**config.mk**
```make
export PLATFORM = ihp-sg13g2
export DESIGN_NAME = dm_arbiter
export DESIGN_NICKNAME = d
export VERILOG_FILES = /design/src/rtl/dm_arbiter_pkg.sv /design/src/rtl/dm_arbiter_rr_arb2.sv /design/src/rtl/dm_arbiter.sv
export SDC_FILE = /design/constraint.sdc
export NUM_CORES = 1
export LEC_CHECK = 0
export BUFFER_PORTS_ARGS = -buffer_cell sg13g2_buf_2
export CAP_MARGIN = 20
export CELL_PAD_IN_SITES_DETAIL_PLACEMENT = 2
export CELL_PAD_IN_SITES_GLOBAL_PLACEMENT = 2
export CORE_MARGIN = 20
export CORE_UTILIZATION = 16
export DETAILED_ROUTE_END_ITERATION = 10
export PLACE_DENSITY_LB_ADDON = 0.1
export SETUP_SLACK_MARGIN = 0.1
export SYNTH_ARGS = -nofsm -noshare
export SYNTH_HDL_FRONTEND = slang
export SYNTH_SLANG_ARGS = --single-unit
```
**constraint.sdc**
```tcl
create_clock -name CLK -period 0.9 [get_ports CLK]
set_input_delay 0.18 -clock CLK [delete_from_list [all_inputs] [get_ports CLK]]
set_output_delay 0.18 -clock CLK [all_outputs]
set_load 0.02 [all_outputs]
```
**src/rtl/dm_arbiter_pkg.sv**
```systemverilog
// Shared definitions for the data-memory arbiter: default widths and FSM encoding.
package dm_arbiter_pkg;

    localparam int ADDR_W_DEF    = 9;
    localparam int DATA_W_DEF    = 16;
    localparam int MAX_BURST_DEF = 16;

    // ST_ARB: normal round-robin; ST_LOCK1: requester 1 owns the memory.
    typedef enum logic {
        ST_ARB   = 1'b0,
        ST_LOCK1 = 1'b1
    } arb_state_t;

endpackage

```
**src/rtl/dm_arbiter_rr_arb2.sv**
```systemverilog
// Two-input round-robin pick returning a one-hot grant.
// i_last = 1 means requester 1 was granted most recently, so requester 0
// wins a tie. i_force_r1 restricts the grant to requester 1 only.
module rr_arb2 (
    input  logic [1:0] i_valid,
    input  logic       i_last,
    input  logic       i_force_r1,
    output logic [1:0] o_grant
);

    // Pick the winner from the valid bits and the last-granted history.
    always_comb begin
        o_grant = 2'b00;
        if (i_force_r1) begin
            o_grant[1] = i_valid[1];
        end else if (&i_valid) begin
            o_grant = i_last ? 2'b01 : 2'b10;
        end else begin
            o_grant = i_valid;
        end
    end

endmodule

```
**src/rtl/dm_arbiter.sv**
```systemverilog
// Data-memory arbiter: core (R0) and debug/loader (R1) share one single-port
// RAM. Round-robin between the two, with an optional locked burst for R1
// capped at MAX_BURST beats. Grant is combinational; read data returns one
// cycle after the accepted read.
module dm_arbiter
    import dm_arbiter_pkg::*;
#(
    parameter int ADDR_W    = ADDR_W_DEF,
    parameter int DATA_W    = DATA_W_DEF,
    parameter int MAX_BURST = MAX_BURST_DEF
) (
    input  logic              CLK,
    input  logic              RST,
    input  logic              R0_VALID,
    input  logic              R0_WE,
    input  logic [ADDR_W-1:0] R0_ADDR,
    input  logic [DATA_W-1:0] R0_WDATA,
    output logic              R0_READY,
    output logic              R0_RVALID,
    output logic [DATA_W-1:0] R0_RDATA,
    input  logic              R1_VALID,
    input  logic              R1_WE,
    input  logic [ADDR_W-1:0] R1_ADDR,
    input  logic [DATA_W-1:0] R1_WDATA,
    output logic              R1_READY,
    output logic              R1_RVALID,
    output logic [DATA_W-1:0] R1_RDATA,
    input  logic              R1_LOCK,
    output logic              MEM_EN,
    output logic              MEM_WE,
    output logic [ADDR_W-1:0] MEM_ADDR,
    output logic [DATA_W-1:0] MEM_WDATA,
    input  logic [DATA_W-1:0] MEM_RDATA
);

    localparam int               CNT_W   = $clog2(MAX_BURST + 1);
    localparam logic [CNT_W-1:0] CNT_MAX = CNT_W'(MAX_BURST);
    // A one-beat cap means the lock would end on the beat that starts it.
    localparam bit               LOCK_EN = (MAX_BURST > 1);

    arb_state_t       r_state;
    arb_state_t       w_state_next;
    logic             r_last;
    logic [CNT_W-1:0] r_cnt;
    logic [CNT_W-1:0] w_cnt_next;
    logic             r_rvalid0;
    logic             r_rvalid1;
    logic [1:0]       w_grant;
    logic             w_g0;
    logic             w_g1;

    rr_arb2 u_rr_arb2 (
        .i_valid    ({R1_VALID, R0_VALID}),
        .i_last     (r_last),
        .i_force_r1 (r_state == ST_LOCK1),
        .o_grant    (w_grant)
    );

    // Grants are masked while reset is held so nothing reaches the RAM.
    assign w_g0 = w_grant[0] & RST;
    assign w_g1 = w_grant[1] & RST;

    assign R0_READY  = w_g0;
    assign R1_READY  = w_g1;
    assign MEM_EN    = w_g0 | w_g1;
    assign MEM_WE    = (w_g1 & R1_WE) | (w_g0 & R0_WE);
    assign MEM_ADDR  = w_g1 ? R1_ADDR  : (w_g0 ? R0_ADDR  : '0);
    assign MEM_WDATA = w_g1 ? R1_WDATA : (w_g0 ? R0_WDATA : '0);

    // Read data is forwarded straight from the RAM and forced to 0 otherwise.
    assign R0_RVALID = r_rvalid0;
    assign R1_RVALID = r_rvalid1;
    assign R0_RDATA  = r_rvalid0 ? MEM_RDATA : '0;
    assign R1_RDATA  = r_rvalid1 ? MEM_RDATA : '0;

    // Next-state and beat counter: enter the lock on a locked R1 grant, leave
    // when R1 lets go of VALID or LOCK, or when the burst cap is reached.
    always_comb begin
        w_state_next = r_state;
        w_cnt_next   = r_cnt;
        case (r_state)
            ST_ARB: begin
                if (LOCK_EN && w_g1 && R1_LOCK) begin
                    w_state_next = ST_LOCK1;
                    w_cnt_next   = CNT_W'(1);
                end
            end
            ST_LOCK1: begin
                if (!R1_VALID || !R1_LOCK) begin
                    w_state_next = ST_ARB;
                    w_cnt_next   = '0;
                end else if ((r_cnt + CNT_W'(1)) == CNT_MAX) begin
                    w_state_next = ST_ARB;
                    w_cnt_next   = '0;
                end else begin
                    w_cnt_next = r_cnt + CNT_W'(1);
                end
            end
            default: begin
                w_state_next = ST_ARB;
                w_cnt_next   = '0;
            end
        endcase
    end

    // State, history and read-return registers; reset drops any read in flight.
    always_ff @(posedge CLK or negedge RST) begin
        if (!RST) begin
            r_state   <= ST_ARB;
            r_last    <= 1'b1;
            r_cnt     <= '0;
            r_rvalid0 <= 1'b0;
            r_rvalid1 <= 1'b0;
        end else begin
            r_state   <= w_state_next;
            r_cnt     <= w_cnt_next;
            if (w_g0 | w_g1) begin
                r_last <= w_g1;
            end
            r_rvalid0 <= w_g0 & ~R0_WE;
            r_rvalid1 <= w_g1 & ~R1_WE;
        end
    end

endmodule

```
==> metrics, run 1 <==
Worst Skew=0.004573 ns; first-pass GRT wire length=approximately 14000 um; gr usage total=between 5 and 6%; CP endpoint kind=primary output; n_taps=0; mean area per synthesized cell=between 10 and 15 um^2; Setup crit start kind=flop; Clock Path Buffers=2; final wirelength=roughly 9500 um; gpl congestion=around 0.63; detailed-route via count=1549; fin util=38.18%; Max stage delay on crit path=approximately 0.20 ns; vias in the first global route=about 1700; core footprint=about 11000 um^2; FP Rows=27; Slowest-stage cell, CP=dfrbpq_2; Root Buffer=buf_4; Data arrival, critical path=roughly 1 ns; drt first pass iters=4; RSZ-0062 raised after global routing=true; CTS tree=done; Max IR drop VDD=approximately 0.0043 V; Slew @ Worst Pin=about 0.17 ns; fraction of the cycle the final worst path needs=130.4%; Non-Filler Instances=340; Final Hold Vio Count=0; largest net degree at the start of global routing=9; Synth Cell Area=1762 um^2; Die ar.=21010 um^2; maximum operating frequency=roughly 0.85 GHz; Yosys cell types=21; Worst Path Max Fanout=5; final worst slack=-0.2740 ns; I/O Buffers=about 140; YS warnings=1; post-route cell area=~4100 um^2; status=finished, violations left; Mapped Cells=about 170; DP HPWL=between 7000 and 8000 um; placed cells=approximately 330; worst-case register-to-register setup slack=approximately 0.020 ns; P&R area growth vs syn=131.4%; initial drt markers=61; GRT Residual Overflow=0; total CTS buffers=3; nets@finish=about 410; drc violations=0; HP Class=input port to flop; dpl ws=-0.2009 ns; Metal2 wire length=roughly 5300 um; Die X=about 140 um; initial antenna violation count=0; H-tree Lvls=1; Buf/Inv on CP=3; Clock transition at path regs=~0.04 ns; dpl cell area=approximately 3200 um^2; proportion of layout cells with a drive suffix above 1=a little over half; Via density=roughly 4.6; Pwr Total=around 1600 uW; slew margin rel.=just over 90%; ANT nets after route=0; Maximum Capacitance Violations=0; die height=144.9 um; PD cells=381.4 nW/um^2; Setup Viol. Count Final=29; Avg WL per Cell=between 20 and 30 um; most used cell, CP=buf_4; Metal4 routed WL=5 um; CP cell instances=nand2_2 > nand4_1 > buf_4 > buf_4 > o21ai_1 > buf_2; P_leak=roughly 0.45 uW; CTS sink cnt=9; Worst path top cell family by delay=buffers and inverters; routed length on Metal3=roughly 4200 um; Post-Syn Nets=about 240; CP required=between 0.7 and 0.8 ns; FF+latch count, synth=9; clock latency on the worst-skew pair=around 0.17 ns; failing checks=setup timing; IO Pins=between 100 and 150; kind of critical path=flop to primary output; Seq/Total Area, Yosys=approximately 25%; Slew Limit Fails=0; Tmin final=roughly 1.2 ns; max-fanout violation count=0; n_diodes=0; initial core utilization=about 16%
==> kinds of logic (layout without fill, tap and decap cells) <==
kind of cell	after synthesis	after routing	share of synthesized area (%)
simple gates	80	80	37.69
compound gates	39	39	20.90
buf+inv	40	212	16.38
flops	9	9	25.03
==> stage by stage <==
stage | hold WS, ns | setup TNS [ns]
after detailed placement | 0.2684 | -4.922
after global placement | 0.2611 | -3.862
after floorplan | 0.2328 | -0.1404
final | 0.1323 | -6.692
after global routing | 0.1276 | -9.359
after CTS | 0.1280 | -6.519
==> repair_timing <==
action                                  4_1_cts  5_1_grt
gates cloned                                  0        0
endpoints found under the setup margin       66       69
setup buffers                                 7        4
hold buffers                                  0        0
pin swaps                                    13       17
gates resized for setup                      59       19
==> where the power goes <==
group          total [uW]  internal (uW)  switching [uW]
Clock                 221            126            95.4
Sequential            636            611            25.4
Combinational         697            375             322
Total                1550           1110             443
==> registers in the layout (all words and copies together), names as in the netlist <==
register and flops:
r_cnt 5, R0_RVALID 1, R1_RVALID 1, r_last 1
r_state 1
==> final timing paths <==
check,to,cells past startpoint,startpoint
setup / recovery,MEM_WE,6,r_last
hold / removal,R0_RVALID,2,R0_WE
setup reg to reg,r_last,7,r_last
hold reg to reg,r_cnt[4],2,r_cnt[4]
max in group asynchronous,R0_RVALID,3,RST
min in group asynchronous,r_last,2,RST
==> area by class of cell <==
class | instances | area, um^2
timing repair buffer | 176 | 2315
inverter | 32 | 181.4
multi-input combinational | 119 | 1080
fill | 772 | 6603
clock inverter | 1 | 5.443
sequential | 9 | 451.8
clock buffer | 3 | 43.55
==> cell usage after synthesis <==
master / count / share of area (%)
nor3_1: 3 / 1.5
inv_1: 31 / 9.6
nand3_1: 2 / 1.0
buf_4: 2 / 1.6
a21o_1: 2 / 1.4
nor2b_1: 2 / 1.0
nor2_1: 3 / 1.2
buf_1: 2 / 0.82
nand2_1: 32 / 13
nand2b_1: 2 / 1.0
or2_1: 2 / 1.0
buf_8: 2 / 2.7
a21oi_2: 1 / 0.82
buf_2: 2 / 1.0
o21ai_1: 30 / 15
a22oi_1: 1 / 0.62
a21oi_1: 5 / 2.6
inv_4: 1 / 0.62
dfrbpq_1: 9 / 25
nand4_1: 1 / 0.62
and2_1: 33 / 17
==> layer usage <==
layer / track usage [%] / up-vias / share of wire (%)
Metal1: - / 867 / -
Metal2: 14.99 / 680 / 56
Metal3: 9.360 / 2 / 44
Metal4: 0 / 0 / 0.053
Metal5: 0 / - / 0
==> worst register-to-register path: stages (launching register included) <==
cell and delay, ns:
dfrbpq_2 0.20, nand2_2 0.03, nand4_1 0.13, buf_4 0.14, buf_8 0.09, inv_2 0.04
buf_2 0.07, a21o_1 0.07
==> cell usage in the layout (no fill, tap or decap) <==
master / n
and2_2: 3
a21oi_1: 1
nor3_1: 3
inv_2: 1
buf_8: 46
dfrbpq_1: 3
buf_1: 18
nor2b_1: 2
and2_1: 30
nand4_1: 1
a21o_1: 2
nand2b_1: 1
or2_1: 2
a22oi_1: 1
nand2_2: 3
buf_4: 5
nand3_1: 2
nand2b_2: 1
a21oi_2: 5
dfrbpq_2: 6
nor2_2: 1
inv_1: 31
nand2_1: 29
o21ai_1: 30
buf_16: 2
buf_2: 108
inv_4: 1
nor2_1: 2
(Power assumes the default switching activity.)
==> run 2, diff against run 1 <==
- ABC_AREA: not set -> 1
==> run 2 against run 1 <==
- the run still ends with setup timing unresolved
- wire length rose by 3.0%
- sequential share of layout area down 0.90 points
- clock skew fell by 0.00051 ns
- non-clock buffer count decreased by 2
- fmax decreased by 1.6%
- register-to-register slack worse by 0.12 ns
- die area rose by 4.5%
- power increased by 2.5%
- critical path type unchanged
- largest cell class unchanged
==> metrics, run 2 <==
Pwr Total=1594 uW (was 1555 uW); DP HPWL=8276 um (was 7909 um); final worst slack=-0.2930 ns (was -0.2740 ns); Maximum Capacitance Violations=0 (unchanged); initial antenna violation count=0 (unchanged); post-route cell area=4402 um^2 (was 4077 um^2); FF+latch count, synth=9 (unchanged); first-pass GRT wire length=14230 um (was 13580 um); cell taking the most area after synthesis=nand2_1 (was dfrbpq_1); IO Pins=136 (unchanged); P_leak=0.4427 uW (was 0.4510 uW); Post-Syn Nets=276 (was 241); I/O Buffers=135 (unchanged); gr usage total=5.967% (was 5.921%); Die ar.=21940 um^2 (was 21010 um^2); Seq/Total Area, Yosys=23.57% (was 25.03%); dominant cells by area after synthesis=nand2_1 27%, dfrbpq_1 24%, inv_1 19% (was dfrbpq_1 25%, and2_1 17%, o21ai_1 15%); initial core utilization=17.05% (was 16.50%); mean area per synthesized cell=9.215 um^2 (was 10.49 um^2); dpl cell area=3313 um^2 (was 3164 um^2); Largest register FFs=5 (unchanged); die height=148.1 um (was 144.9 um); Max IR drop VDD=0.003460 V (was 0.004297 V); commonest non-fill, non-tap cell in the layout=buf_2 (unchanged); Most used DFF post-synth=dfrbpq_1 (unchanged); Root Buffer=buf_4 (unchanged); Data arrival, critical path=1.01 ns (was 0.99 ns); core footprint=10970 um^2 (was 10680 um^2); maximum operating frequency=0.8382 GHz (was 0.8518 GHz); top-area cell type share of the netlist area=27.16% (was 25.03%); n_diodes=0 (unchanged); Yosys cell types=16 (was 21); drc violations=0 (unchanged); status=finished, violations left (unchanged); Setup crit start kind=flop (unchanged); proportion of layout cells with a drive suffix above 1=62.57% (was 53.53%); slew margin rel.=93.55% (was 93.35%); Slowest-stage cell, CP=dfrbpq_2 (unchanged); Final Hold Vio Count=0 (unchanged); total CTS buffers=3 (unchanged); Setup Viol. Count Final=34 (was 29); Crit. Startpoint=r_state (was r_last); failing checks=setup timing (unchanged); Mapped Cells=203 (was 168); FP Rows=27 (unchanged); final wirelength=9762 um (was 9479 um); Via density=4.334 (was 4.556); list of most frequent post-synthesis cells=70 x nand2_1, 64 x inv_1, 28 x o21ai_1 (was 33 x and2_1, 32 x nand2_1, 31 x inv_1); GRT Residual Overflow=0 (unchanged); clock latency on the worst-skew pair=0.17 ns (about the same); Worst Path Max Fanout=6 (was 5); drt first pass iters=4 (unchanged); largest net degree at the start of global routing=9 (unchanged); Die X=148.1 um (was 144.9 um); max-fanout violation count=0 (unchanged); fraction of the cycle the final worst path needs=132.6% (was 130.4%); CTS tree=done (unchanged); Avg WL per Cell=26.10 um (was 27.88 um); dpl ws=-0.1289 ns (was -0.2009 ns); Hold Slack=0.1449 ns (was 0.1323 ns); CTS Hold Bufs=0 (unchanged); Clock Path Buffers=2 (unchanged); kind of critical path=flop to primary output (unchanged); Synth Cell Area=1871 um^2 (was 1762 um^2); worst-case register-to-register setup slack=-0.10 ns (was 0.02 ns); CP cell instances=inv_4 > nand3_1 > nand3_1 > buf_8 > buf_16 > buf_1 > nand2_2 > buf_8 (was nand2_2 > nand4_1 > buf_4 > buf_4 > o21ai_1 > buf_2); worst reg2reg path startpoint=r_state (was r_last); Slew @ Worst Pin=0.1617 ns (was 0.1667 ns); Max stage delay on crit path=0.20 ns (about the same); P&R area growth vs syn=135.3% (was 131.4%); n_taps=0 (unchanged); commonest non-fill, non-tap cells in the layout=105 x buf_2, 44 x buf_8, 37 x nand2_1 (was 108 x buf_2, 46 x buf_8, 31 x inv_1); initial drt markers=46 (was 61); Worst Hold Launch=R0_WE (unchanged); Worst Skew=0.004061 ns (was 0.004573 ns); ANT nets after route=0 (unchanged); Tmin final=1.193 ns (was 1.174 ns); HP Class=input port to flop (unchanged); H-tree Lvls=1 (unchanged); Slew Limit Fails=0 (unchanged); Clock transition at path regs=0.04 ns (about the same); nets@finish=448 (was 414); detailed-route via count=1621 (was 1549); CP endpoint kind=primary output (unchanged); CTS sink cnt=9 (unchanged); PD cells=362.2 nW/um^2 (was 381.4 nW/um^2); RSZ-0062 raised after global routing=true (unchanged); gpl congestion=0.6117 (was 0.6251); vias in the first global route=1866 (was 1728); YS warnings=1 (unchanged); most common cell in the netlist=nand2_1 (was and2_1); Reg with most FFs=r_cnt (unchanged); CP required=0.72 ns (about the same)
[run 2: changes by cell type in the layout (fill, tap and decap cells not counted), moves of 3 or more]
cell,delta
and2_1,-30
buf_16,+3
nor3_1,-3
nand2_1,+8
and2_2,-3
nand2_2,+31
a21oi_2,-4
nand3_1,+5
buf_2,-3
inv_2,+33
[run 2: cell type report]
class	instances	area, um^2
clock inverters	1	5.443
repair buffers	174	2377
flip-flops and latches	9	448.2
clock buffers	3	43.55
multi-input cells	121	1096
inverters	66	431.8
fillers	823	6572
[run 2: metal layers]
layer,GRT usage (%),wire length (um),up-vias
Metal1,-,-,933
Metal5,0,0,-
Metal4,0,0,0
Metal3,10.15,4542,0
Metal2,14.18,5219,688
[run 2: cells by family after synthesis]
logic type	synth area share, %
AND/OR/NAND/NOR	36.86
buffers and inverters	24.54
AO/OA/AOI/OAI	15.03
flip-flops	23.57
[run 2: final timing paths]
check	endpoint	cells past startpoint
max	MEM_EN	8
min	R0_RVALID	2
max reg2reg	r_last	9
min reg2reg	r_cnt[1]	2
max in group asynchronous	r_cnt[2]	2
min in group asynchronous	r_cnt[3]	2
[run 2: power by group]
group / switching [uW] / internal, uW / total (uW)
Combinational: 354 / 412 / 767
Clock: 90.2 / 125 / 216
Sequential: 20.6 / 591 / 612
Total: 465 / 1130 / 1590
[run 2: repair_timing]
action	CTS	global route
pin swaps	19	7
endpoints found under the setup margin	66	70
setup buffers	5	6
resized for setup	123	10
endpoints found under the hold margin	0	0
[run 2: worst max-delay path: cells and delay by family, from the launching register on]
kind / cells / cell delay, ns
buf+inv: 5 / 0.41
simple gates: 3 / 0.24
flops: 1 / 0.20
[run 2: stage by stage]
stage,setup TNS [ns],util (%),instances
detailed placement,-3.009,30.19,359
global route,-10.87,40.11,374
finish,-7.539,40.11,374
CTS,-7.173,38.72,368
floorplan,-1.452,-,203
global placement,-2.946,30.19,359
==> run 3, diff against run 2 <==
- SETUP_SLACK_MARGIN: 0.1 -> not set
==> run 3 against run 2 <==
- the flow still finishes with violations (setup timing)
- global-route usage down 0.38 points
- combinational power down 14%
- clock power about the same
- sequential share of layout area up 1.9 points
- cell area down 16%
- fmax up 1.0%
- utilization down 6.4 points
- power down 6.7%
- count of clock-buffer cells in the layout unchanged
- final cell count down 1.1%
- sequential power down 0.7%
- critical endpoint is now MEM_ADDR[3]
- largest cell class unchanged
- largest power group unchanged
- highest routed layer unchanged
==> metrics, run 3 (same netlist as run 2, synthesis figures left out) <==
Pint=1056 uW (was 1129 uW); net switching power figure=430.3 uW (was 465.3 uW); Critical R2R Capture=r_last (unchanged); initial antenna violation count=0 (unchanged); max-fanout violation count=0 (unchanged); Root Buffer=buf_4 (unchanged); Clock Path Buffers=2 (unchanged); Max stage delay on crit path=0.21 ns (was 0.20 ns); Tmin final=1.181 ns (was 1.193 ns); Via density=4.351 (was 4.334); Clock transition at path regs=0.04 ns (about the same); Buf/Inv on CP=4 (was 5); IO Pins=136 (unchanged); CP endpoint kind=primary output (unchanged); Setup Viol. Count Final=30 (was 34); final wirelength=9263 um (was 9762 um); Gate power share=44.6% (was 48.1%); P&R area growth vs syn=97.96% (was 135.3%); Setup crit start kind=flop (unchanged); nets@finish=444 (was 448); maximum operating frequency=0.8466 GHz (was 0.8382 GHz); final worst slack=-0.2812 ns (was -0.2930 ns); CTS sink cnt=9 (unchanged); most used cell, CP=nand3_1; reg2reg path depth=9 (unchanged); failing checks=setup timing (unchanged); Worst path top cell family by delay=buffers and inverters (unchanged); Slew @ Worst Pin=0.1668 ns (was 0.1617 ns); FP Rows=27 (unchanged); n_taps=0 (unchanged); Slowest-stage cell, CP=dfrbpq_2 (unchanged); detailed-route via count=1610 (was 1621); Avg WL per Cell=25.04 um (was 26.10 um); RSZ-0062 raised after global routing=true (unchanged); DP HPWL=8276 um (unchanged); Clock power frac=14.5% (was 13.5%); HP Class=input port to flop (unchanged); commonest non-fill, non-tap cells in the layout=138 x buf_2, 69 x nand2_1, 64 x inv_1 (was 105 x buf_2, 44 x buf_8, 37 x nand2_1); initial drt markers=48 (was 46); largest net degree at the start of global routing=9 (unchanged); first-pass GRT wire length=13460 um (was 14230 um); CTS tree=done (unchanged); gr usage total=5.590% (was 5.967%); CP required=0.72 ns (about the same); fraction of the cycle the final worst path needs=131.2% (was 132.6%); gpl congestion=0.6117 (unchanged); sw frac=28.94% (was 29.19%); Die X=148.1 um (unchanged); Slew Limit Fails=0 (unchanged); vias in the first global route=1847 (was 1866); sum of negative setup slack=-7.193 ns (was -7.539 ns); drc violations=0 (unchanged); Maximum Capacitance Violations=0 (unchanged); worst-case register-to-register setup slack=-0.06 ns (was -0.10 ns); H-tree Lvls=1 (unchanged); Worst Path Max Fanout=6 (unchanged); proportion of layout cells with a drive suffix above 1=45.41% (was 62.57%); die height=148.1 um (unchanged); Max IR drop VDD=0.003335 V (was 0.003460 V); Largest register FFs=5 (unchanged); PD cells=401.5 nW/um^2 (was 362.2 nW/um^2); Min-Delay Endpoint=R0_RVALID (unchanged); slew margin rel.=93.35% (was 93.55%); clock latency on the worst-skew pair=0.17 ns (about the same); core footprint=10970 um^2 (unchanged); Worst Skew=0.004020 ns (was 0.004061 ns); Min-Delay Path Depth=2 (unchanged); worst reg2reg path startpoint=r_state (unchanged); Final Hold Vio Count=0 (unchanged); drt first pass iters=3 (was 4); n_diodes=0 (unchanged); GRT Residual Overflow=0 (unchanged); Worst Hold Launch=R0_WE (unchanged); Data arrival, critical path=1.00 ns (was 1.01 ns); I/O Buffers=135 (unchanged); kind of critical path=flop to primary output (unchanged); commonest non-fill, non-tap cell in the layout=buf_2 (unchanged); Reg with most FFs=r_cnt (unchanged); P_leak=0.4617 uW (was 0.4427 uW); status=finished, violations left (unchanged); dpl ws=-0.1289 ns (unchanged); initial core utilization=17.05% (unchanged); CP cell instances=inv_4 > nand3_1 > nand3_1 > buf_8 > buf_16 > o21ai_1 > buf_2 (was inv_4 > nand3_1 > nand3_1 > buf_8 > buf_16 > buf_1 > nand2_2 > buf_8); ANT nets after route=0 (unchanged); total CTS buffers=3 (unchanged); Die ar.=21940 um^2 (unchanged); Sequential Power Share=40.9% (was 38.4%)
## run 3: changes by cell type in the layout (fill, tap and decap cells not counted), sizes merged
cell  delta
buf      -4
## run 3: timing repair
item                                    in CTS  in global routing
endpoints found under the setup margin      54                 58
pin swaps                                    6                  5
setup buffers                                3                  6
gates cloned                                 0                  0
hold buffers                                 0                  0
gates resized for setup                     15                 17
## run 3: area by class of cell
type | instances | area (um^2)
inverter | 66 | 372.0
timing repair buffer | 170 | 1853
fill | 877 | 7270
sequential | 9 | 446.3
clock buffer | 3 | 43.55
clock inverter | 1 | 5.443
multi-input combinational | 121 | 983.4
## run 3: stage by stage
step | cell area, um^2 | hold WS (ns) | utilization [%] | cells | power [uW]
6_report | 3703 | 0.1447 | 33.75 | 370 | 1487
5_1_grt | 3703 | 0.1345 | 33.75 | 370 | 1582
4_1_cts | 3513 | 0.1415 | 32.01 | 366 | 1458
3_5_place_dp | 3313 | 0.2904 | 30.19 | 359 | 1189
3_3_place_gp | 3313 | 0.2902 | 30.19 | 359 | 1177
2_1_floorplan | 1894 | 0.2359 | - | 203 | 863.7
## run 3: worst max-delay path by stage
stage | startpoint | endpoint | depth (start not counted)
after floorplan | r_state | MEM_WDATA[10] | 6
after global placement | R0_VALID | MEM_WDATA[11] | 7
after detailed placement | RST | MEM_WDATA[13] | 9
after CTS | r_state | MEM_WDATA[5] | 7
after global routing | r_state | MEM_ADDR[3] | 7
final | r_state | MEM_ADDR[3] | 7
## run 3: layer usage
layer   wire [um]  track usage [%]  part of all wire (%)
Metal5          0                0                     0
Metal4          0                0                     0
Metal3       4562            10.06                    49
Metal2       4700            12.56                    51
## run 3: power by group through the flow
stage	logic, uW	clock network (uW)	registers (uW)
6_report	663	216	608
5_1_grt	721	250	612
4_1_cts	625	226	607
3_5_place_dp	576	0	614
3_3_place_gp	564	0	612
2_1_floorplan	252	0	612
